## src/rtl/pipe_hazard_ctrl.sv

```systemverilog
// Pipeline hazard sequencer: per-stage load/flush controls, dmem wait FSM, timeout flag, redirect latch.
// Optional perf counters are enabled by defining PIPE_PERF_CNT_EN.
module pipe_hazard_ctrl #(
  parameter int unsigned DMEM_TIMEOUT = 255,
  parameter int unsigned TO_W         = 8,
  parameter int unsigned CNT_W        = 32
) (
  input  logic             clk,
  input  logic             rst,
  input  logic             imem_resp,
  input  logic             dmem_req,
  input  logic             dmem_resp,
  input  logic             ex_is_load,
  input  logic [4:0]       ex_rd,
  input  logic [4:0]       id_rs1,
  input  logic [4:0]       id_rs2,
  input  logic             br_taken_mem,
  output logic             load_pc,
  output logic             load_if_id,
  output logic             load_id_ex,
  output logic             load_ex_mem,
  output logic             load_mem_wb,
  output logic             flush_if_id,
  output logic             flush_id_ex,
  output logic             flush_ex_mem,
  output logic             dmem_timeout,
  output logic [CNT_W-1:0] stall_cycles,
  output logic [CNT_W-1:0] flush_events
);

  typedef enum logic {D_IDLE, D_WAIT} dstate_t;

  localparam logic [TO_W-1:0] TO_LIM  = TO_W'(DMEM_TIMEOUT);
  localparam logic [TO_W-1:0] TO_LAST = TO_W'(DMEM_TIMEOUT - 1);

  dstate_t         state, state_nxt;
  logic            redirect_pend, pend_nxt;
  logic [TO_W-1:0] to_cnt;
  logic            dstall, istall, luh;

  assign dstall = ((state == D_IDLE) && dmem_req && !dmem_resp) ||
                  ((state == D_WAIT) && !dmem_resp);
  assign istall = !imem_resp;
  assign luh    = ex_is_load && (ex_rd != 5'd0) && ((ex_rd == id_rs1) || (ex_rd == id_rs2));

  always_ff @(posedge clk or negedge rst) begin
    if (!rst) begin
      state         <= D_IDLE;
      redirect_pend <= 1'b0;
    end else begin
      state         <= state_nxt;
      redirect_pend <= pend_nxt;
    end
  end

  // Next state and priority-ordered stage controls
  always_comb begin
    state_nxt    = state;
    pend_nxt     = redirect_pend;
    load_pc      = 1'b0;
    load_if_id   = 1'b0;
    load_id_ex   = 1'b0;
    load_ex_mem  = 1'b0;
    load_mem_wb  = 1'b0;
    flush_if_id  = 1'b0;
    flush_id_ex  = 1'b0;
    flush_ex_mem = 1'b0;

    if (state == D_IDLE) begin
      if (dmem_req && !dmem_resp) state_nxt = D_WAIT;
    end else begin
      if (dmem_resp) state_nxt = D_IDLE;
    end

    if (dstall) begin
      pend_nxt = redirect_pend;
    end else if (br_taken_mem) begin
      load_pc      = 1'b1;
      load_id_ex   = 1'b1;
      load_ex_mem  = 1'b1;
      load_mem_wb  = 1'b1;
      flush_id_ex  = 1'b1;
      flush_ex_mem = 1'b1;
      // A stalled fetch cannot take the bubble now; remember to discard it on arrival
      load_if_id   = !istall;
      flush_if_id  = !istall;
      if (istall || redirect_pend) pend_nxt = 1'b1;
    end else if (redirect_pend && imem_resp) begin
      load_pc      = 1'b1;
      load_if_id   = 1'b1;
      load_id_ex   = 1'b1;
      load_ex_mem  = 1'b1;
      load_mem_wb  = 1'b1;
      flush_if_id  = 1'b1;
      pend_nxt     = 1'b0;
    end else if (luh || istall) begin
      load_id_ex   = 1'b1;
      flush_id_ex  = 1'b1;
      load_ex_mem  = 1'b1;
      load_mem_wb  = 1'b1;
    end else begin
      load_pc      = 1'b1;
      load_if_id   = 1'b1;
      load_id_ex   = 1'b1;
      load_ex_mem  = 1'b1;
      load_mem_wb  = 1'b1;
    end

    if (!rst) begin
      load_pc      = 1'b0;
      load_if_id   = 1'b0;
      load_id_ex   = 1'b0;
      load_ex_mem  = 1'b0;
      load_mem_wb  = 1'b0;
      flush_if_id  = 1'b0;
      flush_id_ex  = 1'b0;
      flush_ex_mem = 1'b0;
    end
  end

  // Saturating wait counter and sticky timeout flag
  always_ff @(posedge clk or negedge rst) begin
    if (!rst) begin
      to_cnt       <= '0;
      dmem_timeout <= 1'b0;
    end else if (state == D_WAIT) begin
      if (to_cnt != TO_LIM) to_cnt <= to_cnt + TO_W'(1);
      if (to_cnt == TO_LAST) dmem_timeout <= 1'b1;
    end else begin
      to_cnt <= '0;
    end
  end

`ifdef PIPE_PERF_CNT_EN
  logic [CNT_W-1:0] stall_cnt, flush_cnt;

  always_ff @(posedge clk or negedge rst) begin
    if (!rst) begin
      stall_cnt <= '0;
      flush_cnt <= '0;
    end else begin
      if (dstall || istall || luh) stall_cnt <= stall_cnt + CNT_W'(1);
      if (br_taken_mem && !dstall) flush_cnt <= flush_cnt + CNT_W'(1);
    end
  end

  assign stall_cycles = stall_cnt;
  assign flush_events = flush_cnt;
`else
  assign stall_cycles = '0;
  assign flush_events = '0;
`endif

endmodule
```

## config.mk

```make
export PLATFORM = asap7
export DESIGN_NAME = pipe_hazard_ctrl
export DESIGN_NICKNAME = d
export VERILOG_FILES = /design/src/rtl/pipe_hazard_ctrl.sv
export SDC_FILE = /design/constraint.sdc
export NUM_CORES = 1
export LEC_CHECK = 0
export BUFFER_PORTS_ARGS = -buffer_cell BUFx2_ASAP7_75t_R
export CAP_MARGIN = 20
export CORE_MARGIN = 1.2
export CORE_UTILIZATION = 46
export CORNER = BC
export CTS_CLUSTER_DIAMETER = 40
export DETAILED_ROUTE_END_ITERATION = 16
export HOLD_SLACK_MARGIN = 8.0
export PLACE_DENSITY = 0.92
export SYNTH_ARGS = -nofsm -noshare
export SYNTH_HDL_FRONTEND = slang
export SYNTH_SLANG_ARGS = --single-unit
export TNS_END_PERCENT = 30
```

## constraint.sdc

```tcl
# times in ps, capacitances in fF
create_clock -name clk -period 420 [get_ports clk]
set_input_delay 84 -clock clk [delete_from_list [all_inputs] [get_ports clk]]
set_output_delay 84 -clock clk [all_outputs]
set_load 2 [all_outputs]
```

## asap7_excerpts/config.mk

```make
# Excerpt of asap7/config.mk
# The design's config.mk overrides what is set with ?=.
export DONT_USE_CELLS          = *x1p*_ASAP7* *xp*_ASAP7*
export DONT_USE_CELLS          += SDF* ICG*
export PLACE_DENSITY ?= 0.60
export MIN_ROUTING_LAYER       ?= M2
export MIN_CLK_ROUTING_LAYER   ?= M4
export MAX_ROUTING_LAYER       ?= M7
```

## asap7_excerpts/tech.lef

```lef
# Excerpt of asap7/lef/asap7_tech_1x_201209.lef
LAYER M2
  TYPE ROUTING ;
  DIRECTION HORIZONTAL ;
  WIDTH 0.018 ;
  PITCH 0.045 0.036 ;
END M2
LAYER M3
  TYPE ROUTING ;
  DIRECTION VERTICAL ;
  PITCH 0.036 ;
  WIDTH 0.018 ;
END M3
LAYER M4
  TYPE ROUTING ;
  DIRECTION HORIZONTAL ;
  PITCH 0.048 ;
  WIDTH 0.024 ;
END M4
LAYER M5
  TYPE ROUTING ;
  DIRECTION VERTICAL ;
  PITCH 0.048 ;
  WIDTH 0.024 ;
END M5
LAYER M6
  TYPE ROUTING ;
  DIRECTION HORIZONTAL ;
  PITCH 0.064 ;
  WIDTH 0.032 ;
END M6
LAYER M7
  TYPE ROUTING ;
  DIRECTION VERTICAL ;
  PITCH 0.064 ;
  WIDTH 0.032 ;
  TYPE ROUTING ;
  DIRECTION VERTICAL ;
END M7
# Excerpt of asap7/lef/asap7sc7p5t_28_R_1x_220121a.lef
SITE asap7sc7p5t
  CLASS CORE ;
  SIZE 0.054 BY 0.270 ;
END asap7sc7p5t
```

## asap7_excerpts/setRC.tcl

```tcl
# Excerpt of asap7/setRC.tcl
# Resistance in kohm and capacitance in fF, per um of wire. Final timing uses extracted values instead.
set_layer_rc -layer M2 -resistance 4.62311E-02 -capacitance 1.84542E-01
set_layer_rc -layer M3 -resistance 3.63251E-02 -capacitance 1.53955E-01
set_layer_rc -layer M4 -resistance 2.03083E-02 -capacitance 1.89434E-01
set_layer_rc -layer M5 -resistance 1.93005E-02 -capacitance 1.71593E-01
set_layer_rc -layer M6 -resistance 1.18619E-02 -capacitance 1.76146E-01
set_layer_rc -layer M7 -resistance 1.25311E-02 -capacitance 1.47030E-01
set_wire_rc -signal -resistance 3.23151E-02 -capacitance 1.73323E-01
set_wire_rc -clock -resistance 5.13971E-02 -capacitance 1.44549E-01
```

## asap7_excerpts/cells.lib

```liberty
/* Excerpt of the cell library that the flow read, with its values unchanged. Cells: for some kinds
   of gate, the type with the most total area after synthesis of the first run. It also covers part
   of the worst setup path after layout of the first run. Some of that path's arcs have their delay
   table, with only the index points near the path's slews and loads. The other tables are samples,
   cut to their first index points. All files have the units and conditions of the first. Other
   cells, attributes and tables are omitted. */
/* asap7/lib/NLDM/asap7sc7p5t_AO_RVT_FF_nldm_211120.lib.gz */
library (asap7sc7p5t_AO_RVT_FF_nldm_211120) {
  delay_model : table_lookup;
  capacitive_load_unit (1,ff);
  leakage_power_unit : "1pW";
  time_unit : "1ps";
  voltage_unit : "1V";
  nom_temperature : 0;
  nom_voltage : 0.77;
  operating_conditions (PVT_0P77V_0C) {
    process : 1;
    temperature : 0;
    voltage : 0.77;
  }
  lu_table_template (delay_template_7x7_x1) {
    variable_1 : input_net_transition;
    variable_2 : total_output_net_capacitance;
  }
  cell (AO21x1_ASAP7_75t_R) {
    area : 0.08748;
    pin (Y) {
      direction : output;
      function : "(A1 * A2) + (B)";
      timing () {
        related_pin : "A1";
        timing_sense : positive_unate;
        timing_type : combinational;
        cell_fall (delay_template_7x7_x1) {
          index_1 ("40, 80");
          index_2 ("2.88, 5.76, 11.52");
          values ( \
            "28.9883, 36.0342, 49.4996", \
            "35.103, 42.2648, 55.7363" \
          );
        }
      }
    }
    pin (A1) {
      direction : input;
      capacitance : 0.620008;
    }
    pin (A2) {
      direction : input;
      capacitance : 0.634173;
    }
    pin (B) {
      direction : input;
      capacitance : 0.634463;
    }
  }
}
/* asap7/lib/NLDM/asap7sc7p5t_INVBUF_RVT_FF_nldm_220122.lib.gz */
library (asap7sc7p5t_INVBUF_RVT_FF_nldm_211120) {
  lu_table_template (delay_template_7x7_x1) {
    variable_1 : input_net_transition;
    variable_2 : total_output_net_capacitance;
  }
  power_lut_template (power_template_7x7_x1) {
    variable_1 : input_transition_time;
    variable_2 : total_output_net_capacitance;
  }
  cell (BUFx2_ASAP7_75t_R) {
    area : 0.0729;
    leakage_power () {
      value : 86.9786;
    }
    pin (Y) {
      direction : output;
      function : "A";
      timing () {
        related_pin : "A";
        timing_sense : positive_unate;
        timing_type : combinational;
        cell_fall (delay_template_7x7_x1) {
          index_1 ("5, 10");
          index_2 ("1.44, 2.88");
          values ( \
            "13.3951, 15.6055", \
            "15.033, 17.2451" \
          );
        }
      }
      internal_power () {
        related_pin : "A";
        rise_power (power_template_7x7_x1) {
          index_1 ("5, 10, 20");
          index_2 ("1.44, 2.88");
          values ( \
            "0.225307, 0.235589", \
            "0.218563, 0.227516", \
            "0.212837, 0.219092" \
          );
        }
      }
    }
    pin (A) {
      direction : input;
      capacitance : 0.577042;
    }
  }
}
/* asap7/lib/NLDM/asap7sc7p5t_OA_RVT_FF_nldm_211120.lib.gz */
library (asap7sc7p5t_OA_RVT_FF_nldm_211120) {
  cell (OAI21x1_ASAP7_75t_R) {
    area : 0.11664;
    leakage_power () {
      value : 91.5746;
    }
    pin (Y) {
      direction : output;
      function : "(!A1 * !A2) + (!B)";
    }
    pin (A1) {
      direction : input;
      capacitance : 1.23921;
    }
    pin (A2) {
      direction : input;
      capacitance : 1.07892;
    }
    pin (B) {
      direction : input;
      capacitance : 1.37889;
    }
  }
}
/* asap7/lib/NLDM/asap7sc7p5t_SIMPLE_RVT_FF_nldm_211120.lib.gz */
library (asap7sc7p5t_SIMPLE_RVT_FF_nldm_250407) {
  lu_table_template (delay_template_7x7) {
    variable_1 : input_net_transition;
    variable_2 : total_output_net_capacitance;
  }
  cell (AND2x2_ASAP7_75t_R) {
    area : 0.08748;
    pin (Y) {
      direction : output;
      function : "(A * B)";
      timing () {
        related_pin : "B";
        timing_sense : positive_unate;
        timing_type : combinational;
        cell_fall (delay_template_7x7) {
          index_1 ("20, 40, 80");
          index_2 ("1.44, 2.88, 5.76, 11.52");
          values ( \
            "18.7696, 20.9977, 24.8384, 31.8057", \
            "23.5796, 25.9486, 29.8863, 36.932", \
            "30.38, 32.9329, 37.0757, 44.2087" \
          );
        }
      }
    }
    pin (A) {
      direction : input;
      capacitance : 0.565527;
    }
    pin (B) {
      direction : input;
      capacitance : 0.577011;
    }
  }
  cell (XOR2x2_ASAP7_75t_R) {
    area : 0.16038;
    cell_leakage_power : 157.72;
    leakage_power () {
      value : 157.72;
    }
    pin (Y) {
      direction : output;
      function : "(A * !B) + (!A * B)";
    }
    pin (A) {
      direction : input;
      capacitance : 0.995826;
    }
    pin (B) {
      direction : input;
      capacitance : 1.08174;
    }
  }
}
/* asap7/lib/NLDM/asap7sc7p5t_SEQ_RVT_FF_nldm_220123.lib */
library (asap7sc7p5t_SEQ_RVT_FF_nldm_220123) {
  lu_table_template (delay_template_7x7) {
    variable_1 : input_net_transition;
    variable_2 : total_output_net_capacitance;
  }
  cell (DFFASRHQNx1_ASAP7_75t_R) {
    area : 0.37908;
    leakage_power () {
      value : 190.671;
    }
    pin (QN) {
      direction : output;
      function : "IQN";
      timing () {
        related_pin : "CLK";
        timing_sense : non_unate;
        timing_type : rising_edge;
        cell_fall (delay_template_7x7) {
          index_1 ("10, 20, 40");
          index_2 ("11.52, 23.04");
          values ( \
            "73.4601, 101.169", \
            "76.2625, 103.966", \
            "80.4174, 108.155" \
          );
        }
      }
    }
    pin (CLK) {
      direction : input;
      capacitance : 0.503152;
    }
    pin (D) {
      direction : input;
      capacitance : 0.623429;
    }
    pin (RESETN) {
      direction : input;
      capacitance : 0.802909;
    }
    pin (SETN) {
      direction : input;
      capacitance : 1.16446;
    }
    ff (IQN,IQNN) {
      clear : "!SETN";
      clocked_on : "CLK";
      next_state : "!D";
      preset : "!RESETN";
    }
  }
}
```

==> Word-level counts from Yosys, hierarchy flattened <==
Cells that the tools add are included.
{ "totals": {"register_bits": 11, "out_inout_bits": 73, "word_cells": 60} }
{ "classes": {"addsub": 1, "n_eq_ne": 6, "mux": 30, "n_bitwise": 2, "reduce_logical": 17} }
{ "op_table": {"columns": ["cell", "count"], "rows": [
  ["$mux W1", 28],
  ["$mux W8", 2],
  ["$eq A5 B5 Y1", 2],
  ["$add A8 B1 Y8 const B", 1],
  ["$eq A8 B8 Y1 const B", 1],
  ["$ne A8 B8 Y1 const B", 1],
  ["$logic_and A1 B1 Y1", 7],
  ["$reduce_bool A5 Y1", 1],
  ["$logic_or A1 B1 Y1", 4],
  ["$ne A2 B1 Y1 const B", 2],
  ["$reduce_and A3 Y1", 1],
  ["$logic_not A1 Y1", 2],
  ["$not A1 Y1", 2],
  ["$reduce_and A2 Y1", 1],
  ["$reduce_bool A2 Y1", 1]
]} }

==> Logic depth before layout (Yosys ltp) <==
Gate-level depths: netlist of the first run.
{ "depth": {"depth_word": 9, "ltp_mapped": 5, "depth_no_buf": 5} }

==> Worst setup path before layout of the first run <==
OpenSTA, ideal clock, no wires.
{ "synth_timing": {"path_kind": "input to output", "start": "input port id_rs1[1]", "end": "output port load_if_id", "t_arrival_ps": 179.2, "path_slack_ps": 156.8, "cell_stages": 4, "cell_sequence": "XOR2x2 OR5x1 AND2x2 OA211x2"} }
{ "synth_via": {"elab_chain_len": 9} }
{ "synth_rtl": {"columns": ["item", "line", "source"], "rows": [
  ["from (decl)", "15", "input logic [4:0] id_rs1,"],
  ["$eq A5 B5 Y1", "44", "assign luh = ex_is_load && (ex_rd != 5'd0) && ((ex_rd == id_rs1) || (ex_rd == id_rs2));"],
  ["$logic_or A1 B1 Y1", "44", null],
  ["$logic_and A1 B1 Y1", "44", null],
  ["$logic_or A1 B1 Y1", "96", "end else if (luh || istall) begin"],
  ["$mux W1", "96", null],
  ["$mux W1", "88", "end else if (redirect_pend && imem_resp) begin"],
  ["$mux W1", "77", "end else if (br_taken_mem) begin"],
  ["$mux W1", "75", "if (dstall) begin"],
  ["$mux W1", "109", "if (!rst) begin"],
  ["to (decl)", "19", "output logic load_if_id,"]
]} }
No other way between the ends.

==> Worst setup path in the final report of the first run <==
{ "layout_timing": {"start": "register state", "end": "output port flush_if_id"} }
{ "layout_via": {"elab_chain_len": 6, "word_cells_on_any_way": 7, "classes_between": "mux: 2; bitwise: 1; reduce/logical: 4"} }
{ "layout_rtl": {"columns": ["item", "line", "source"], "rows": [
  ["from (decl)", "36", "dstate_t state, state_nxt;"],
  ["from (signal assigned)", "51", "state <= state_nxt;"],
  ["$not A1 Y1", null, null],
  ["$logic_and A1 B1 Y1 (2 in a row)", "41", "assign dstall = ((state == D_IDLE) && dmem_req && !dmem_resp) ||"],
  ["$logic_or A1 B1 Y1 (*)", "41", null],
  ["$mux W1 (*)", "75", null],
  ["$mux W1 (*)", "109", null],
  ["to (decl)", "23", "output logic flush_if_id,"]
]} }
Mark *: on every way between the ends. The rest lies on a longest branch, timed or not.

==> The excerpt's cells in the synthesized netlist of the first run <==
{ "synth_cell_usage": {"columns": ["cell_type", "count", "area_um2"], "rows": [
  ["BUFx2", 66, 4.811],
  ["DFFASRHQNx1", 11, 4.170],
  ["XOR2x2", 10, 1.604],
  ["OAI21x1", 11, 1.283],
  ["AND2x2", 3, 0.262],
  ["AO21x1", 2, 0.175],
  ["types not in the excerpt (18)", 42, 4.243],
  ["total", 145, 16.548]
]} }

==> Slew, load and delay along the final worst setup path of the first run <==
With extracted wires. A load is pins plus wire; the timer also models wire resistance, so a delay can differ from the table's value at that load.
{ "layout_path_start": {"path_kind": "register to output", "launch_clk_at_ps": 29.0} }
{ "layout_path_arcs": {"columns": ["cell_type", "arc", "edge_in_out", "input_wire_delay_ps", "input_slew_ps", "fanout", "output_load_fF", "cell_delay_ps", "out_arrival_ps"], "rows": [
  ["DFFASRHQNx1", "CLK->QN", "rise->fall", 0.0, 14.4, 10, 12.32, 75.6, 104.5],
  ["AO21x1", "A1->Y", "fall->fall", 2.2, 74.9, 6, 4.29, 37.6, 144.3],
  ["AND2x2", "B->Y", "fall->fall", 0.5, 26.4, 6, 3.71, 23.6, 168.4],
  ["OA211x2", "C->Y", "fall->fall", 0.2, 13.9, 1, 0.65, 28.3, 196.9],
  ["BUFx2", "A->Y", "fall->fall", 0.0, 9.1, 1, 2.37, 16.0, 213.0]
]} }
{ "layout_capture": {"t_arrival_ps": 213.3, "t_required_ps": 336.0, "path_slack_ps": 122.7} }

==> results of run 1 <==
-- registers in the layout, summed over array words and instances (netlist names) --
name           cells
dmem_timeout       1
redirect_pend      1
state              1
to_cnt             8
-- final cells by class --
cell class,instances,area [sq um]
Multi-Input combinational cell,57,6.88
Inverter,7,0.306
Tie cell,75,3.28
Sequential cell,11,4.17
Tap cell,42,1.22
Fill cell,209,15.3
Clock buffer,4,0.292
Timing Repair Buffer,30,2.19
-- synth_stat cells, types with 2 or more instances --
cell / number
XOR2x2: 10
OR4x1: 2
OR3x1: 3
AND3x1: 2
XNOR2x2: 4
DFFASRHQNx1: 11
INVx1: 7
AND2x2: 3
BUFx6f: 2
OR5x1: 4
OAI21x1: 11
OA211x2: 3
AO21x1: 2
BUFx2: 66
NAND2x1: 6
-- routing by layer --
metal / global-route usage, % / vias up
M6: 0 / 0
M5: 5.91 / 0
M4: 4.65 / 58
M2: 7.93 / 519
M3: 10.1 / 108
M7: 0 / -
M1: - / 407
-- power by group through the flow --
| stage | Sequential [uW] | Clock, uW | Combinational [uW] |
|---|---|---|---|
| finish | 28.8 | 25.5 | 36.0 |
| global route | 29.0 | 27.6 | 38.2 |
| CTS | 28.8 | 25.9 | 35.3 |
| detailed placement | 29.4 | 0 | 35.2 |
| global placement | 29.4 | 0 | 34.9 |
| floorplan | 28.2 | 0 | 40.6 |
-- worst reg2reg max path: stages, from the launching register on --
cell	delay, ps
DFFASRHQNx1	76
OR4x1	39
OR3x1	50
OAI21x1	13
-- cell families (layout without fill, tap and decap cells) --
family	after synthesis	in the layout
buf+inv	75	41
compound gates	19	19
other cells	2	75
simple gates	23	23
xor+xnor	15	15
flops	11	11
-- per-stage QoR --
stage | setup WS (ps) | std cells
6_report | 123 | 226
5_1_grt | 114 | 226
3_5_place_dp | 125 | 222
4_1_cts | 122 | 226
3_3_place_gp | 127 | 222
2_1_floorplan | 157 | 218
-- worst min-delay path by stage --
stage	start	end	slack [ps]	cells past startpoint
after global placement	dmem_timeout	dmem_timeout	37	1
after CTS	dmem_timeout	dmem_timeout	38	1
final	dmem_timeout	dmem_timeout	37	1
after detailed placement	dmem_timeout	dmem_timeout	37	1
after global routing	dmem_timeout	dmem_timeout	40	1
after floorplan	dmem_timeout	dmem_timeout	36	1
==> impl_metrics.json, run 1 <==
{
  "crit_type": "flop to output port",
  "tightest_slew_ps": 84.6,
  "period_needed_ps": 297,
  "ys_seq_area_share_pct": 25.2,
  "cts.sinks": 11,
  "cp_cell_sequence": "AO21x1 -> AND2x2 -> OA211x2 -> BUFx2",
  "crit_end": "flush_if_id",
  "routed_wl_um": 320,
  "routed-wl-m4_um": 52,
  "synth_top_cell_by_area": "BUFx2",
  "cts_hold_buf": 0,
  "tns_ps": 0,
  "cp_top_family": "flip-flops",
  "grt_max_degree": 16,
  "r2r_end": "to_cnt[4]",
  "vdd_drop_max_v": 0.00121,
  "synthToLayoutAreaGrowth_pct": 10.8,
  "setup_viol": 0,
  "finalHoldViolCount": 0,
  "start_util_pct": 49.1,
  "synth_seq_cells": 11,
  "core_area_sq_um": 33.7,
  "insertion_delay_ps": 29,
  "num_rows": 21,
  "clk_transition_reported_paths_ps": 14,
  "grt_usage_pct": 5.65,
  "synth_area_sq_um": 16.5,
  "synthCells": 145,
  "fin_crit_sh_pct": 70.8,
  "design_area_sq_um": 18.3,
  "synthFlopType": "DFFASRHQNx1",
  "cts_setup_buffers": 0,
  "dieHeight_um": 8.40,
  "dr_total_vias": 1092,
  "crit_path_max_fanout": 10,
  "ys_types": 24,
  "cts_tree": "done",
  "cts.repair.resized": 0,
  "maxSlewHeadroom_pct": 73.6,
  "hpwlAfterDp_um": 288,
  "power_density_mw_per_mm2": 4920,
  "grt_pass1_wl_um": 493,
  "total_power_uw": 90.3,
  "gp_congestion": 0.486,
  "route.detailed.drc": 0,
  "synthSimpleGateAreaFrac_pct": 13.4,
  "synth_compound_area_share_pct": 13.6,
  "switching_power_uw": 36.8,
  "startpoint_type": "flop",
  "end_kind": "output port",
  "crit_path_top_delay_cell": "DFFASRHQNx1",
  "routed_via_density": 4.83,
  "synth_comb_area_leader": "buffers and inverters",
  "p_int_uw": 53.5,
  "nets": 207,
  "worstSetupStartpoint": "state",
  "skew_ps": 1.67,
  "crit_buf_inv": 1,
  "synthAdderAreaFrac_pct": 0,
  "rsz0062_at_grt": "false",
  "antenna_cells": 0,
  "post-route-util_pct": 54.5,
  "yosysWarningCount": 1,
  "hp-class": "flop to flop",
  "drive_gt1_share_pct": 31.5,
  "crit_arrival_ps": 213,
  "root_buffer": "BUFx2",
  "p_leak_uw": 0.00810,
  "seqPwrFrac_pct": 31.9,
  "cp_num_cells": 4,
  "ff2ff_setup_slack_ps": 228,
  "grt_overflow": 0,
  "place_area_sq_um": 18.1,
  "slew_viol_final": 0,
  "cap_violations": 0,
  "wl_m2_um": 80,
  "synth_top_area_share_pct": 29.1,
  "drt_iter0_markers": 28,
  "combPwrFrac_pct": 39.9,
  "die_w_um": 8.40,
  "r2r-start": "state",
  "antenna_left": 0,
  "dr.max_layer_used": "M5",
  "first_global_vias": 1232,
  "wl_m3_um": 130,
  "max_stage_delay_ps": 76,
  "portBuffers": 30,
  "avgSynthCellArea_sq_um": 0.114,
  "clock.fmax_mhz": 3360,
  "holdWs_ps": 37.2,
  "numCtsBuffers": 3,
  "die_area_sq_um": 70.5,
  "status": "complete, no violations",
  "avgRoutedWirePerCell_um": 1.42,
  "layout_commonest_cell": "TIELOx1",
  "power.clock.fraction_pct": 28.3,
  "ios": 95,
  "cp.required_ps": 336,
  "rr_worst_depth": 3,
  "swShare_pct": 40.7,
  "final_cell_mix": "TIELOx1, BUFx2, OAI21x1, DFFASRHQNx1, TIEHIx1",
  "synth_xor_area_share_pct": 14.6,
  "firstDrtPassIters": 2,
  "synthArstFlopShare_pct": 100,
  "ctsLongestPathBuffers": 2,
  "cts_max_level": 1,
  "synth_area_leaders": "BUFx2, DFFASRHQNx1, XOR2x2"
}
No activity file was read; power rests on OpenSTA's default activity.
==> run 2, diff against run 1 <==
- ABC_AREA: not set -> 1
- CORE_UTILIZATION: 46 -> 40
- PLACE_DENSITY: 0.92 -> 0.83
- clock period: 420 -> 260 ps (I/O delays scaled with it)
==> run 2 against run 1 <==
Compared with the run above:
- register-to-register slack worse by 130 ps
- sequential power is 55% higher
- sequential share of layout area down 2.8 points
- critical path type is now input pin to output port
- largest cell class unchanged
- largest power group unchanged
- highest routed layer unchanged
==> impl_metrics.json, run 2 <==
{
  "status": "complete, no violations",
  "antenna_left": 0,
  "first_global_vias": 1299,
  "synthFlopType": "DFFASRHQNx1",
  "drt_iter0_markers": 19,
  "routed_via_density": 4.71,
  "cts_tree": "done",
  "synth_top_area_share_pct": 25.7,
  "synth_seq_cells": 11,
  "final_cells": 256,
  "r2r_end": "to_cnt[6]",
  "crit_path_top_delay_cell": "XOR2x1",
  "startpoint_type": "input pin",
  "ios": 95,
  "fin_crit_sh_pct": 84.9,
  "max_stage_delay_ps": 17,
  "worstSetupStartpoint": "ex_rd[3]",
  "cts_hold_buf": 0,
  "avgSynthCellArea_sq_um": 0.112,
  "ys_types": 29,
  "cts.repair.resized": 0,
  "synth_area_leaders": "BUFx2, DFFASRHQNx1, XOR2x2",
  "synth_top_cell_by_area": "BUFx2",
  "yosysWarningCount": 1,
  "hp-class": "input pin to asynchronous set/reset pin",
  "wl_m2_um": 89,
  "synthArstFlopShare_pct": 100,
  "gp_congestion": 0.477,
  "final_cell_mix": "TIELOx1, BUFx2, INVx1",
  "core_area_sq_um": 43.7,
  "r2r-start": "to_cnt[0]",
  "holdWs_ps": 22.9,
  "ctsLongestPathBuffers": 2,
  "ys_seq_area_share_pct": 22.3,
  "grt_max_degree": 14,
  "num_rows": 24,
  "yosys-top-cells-count": "BUFx2, INVx1, DFFASRHQNx1",
  "ff2ff_setup_slack_ps": 97,
  "tns_ps": 0,
  "cts_setup_buffers": 0,
  "cts_max_level": 1,
  "clock.fmax_mhz": 4530,
  "place_area_sq_um": 20.6,
  "synthToLayoutAreaGrowth_pct": 11.8,
  "numCtsBuffers": 3,
  "clk_transition_reported_paths_ps": 16,
  "hpwlAfterDp_um": 318,
  "die_area_sq_um": 85.3,
  "synth_area_sq_um": 18.7,
  "largest_reg_flops": 8,
  "end_kind": "output port",
  "portBuffers": 30,
  "start_util_pct": 42.7,
  "period_needed_ps": 221,
  "crit_type": "input pin to output port",
  "layout_commonest_cell": "TIELOx1",
  "dr_total_vias": 1205,
  "slew_viol_final": 0,
  "rr_worst_depth": 5,
  "route.detailed.drc": 0,
  "post-route-util_pct": 47.8,
  "synthCells": 167,
  "grt_overflow": 0,
  "grt_pass1_wl_um": 555,
  "cp_top_family": "buffers and inverters",
  "cp_cell_sequence": "BUFx2 -> XOR2x1 -> NOR2x1 -> INVx1 -> NOR2x1 -> OAI21x1 -> NAND2x1 -> AOI21x1 -> BUFx2",
  "skew_ps": 1.98,
  "routed_wl_um": 342,
  "wl_m3_um": 160,
  "die_w_um": 9.24,
  "finalHoldViolCount": 0,
  "firstDrtPassIters": 2,
  "tightest_slew_ps": 44.7,
  "crit_arrival_ps": 169,
  "cap_violations": 0,
  "crit_buf_inv": 3,
  "cts.sinks": 11,
  "rsz0062_at_grt": "false",
  "power_density_mw_per_mm2": 7740,
  "maxSlewHeadroom_pct": 86.0,
  "synth_most_common_cell": "BUFx2",
  "routed-wl-m4_um": 38,
  "setup_viol": 0,
  "vdd_drop_max_v": 0.00112,
  "nets": 231,
  "regMostFlops": "to_cnt",
  "p_leak_uw": 0.00987,
  "dpl.cell_count": 252,
  "grt_usage_pct": 5.05,
  "root_buffer": "BUFx2",
  "crit_path_max_fanout": 4,
  "dieHeight_um": 9.24,
  "avgRoutedWirePerCell_um": 1.34,
  "cp.required_ps": 208,
  "antenna_cells": 0,
  "design_area_sq_um": 20.9,
  "insertion_delay_ps": 30,
  "drive_gt1_share_pct": 29.3
}
## run 2: final cells by class
type                       instances  area, sq um
timing repair buffer              31         2.27
tie                               75         3.28
clock buffer                       4        0.292
fill                             244         22.8
tap                               48         1.40
sequential                        11         4.17
inverter                          15        0.700
multi-input combinational         72         8.78
## run 2: routing by layer
| layer | vias to the layer above | global-route usage [%] | part of all wire [%] |
|---|---|---|---|
| M1 | 452 | - | - |
| M2 | 576 | 7.52 | 26 |
| M7 | - | 0 | 0 |
| M4 | 63 | 2.74 | 11 |
| M3 | 114 | 9.88 | 47 |
| M5 | 0 | 4.86 | 16 |
| M6 | 0 | 0 | 0 |
## run 2: how the worst max path moves through the flow
stage / to / slack [ps] / depth (start not counted)
global route: load_if_id / 32 / 6
global placement: load_pc / 40 / 9
detailed placement: load_pc / 39 / 9
CTS: load_pc / 38 / 9
floorplan: load_if_id / 74 / 6
finish: load_pc / 39 / 9
## run 2: stage by stage
step / power (uW) / worst slack [ps]
floorplan: 124 / 73.5
global placement: 119 / 39.9
detailed placement: 120 / 38.5
CTS: 161 / 38.2
global route: 169 / 32.0
finish: 162 / 39.2
## run 2: cells by family after synthesis
| group | synth area share [%] |
|---|---|
| xor gates and xnor gates | 16.7 |
| other | 0.468 |
| DFF | 22.3 |
| buffers and inverters | 30.3 |
| AOI/OAI and AO/OA | 11.0 |
| and+or+nand+nor | 19.3 |
## run 2: power by group
group          switching [uW]  internal, uW
clock network            21.6          20.4
registers                3.34          41.2
logic                    44.9          30.2
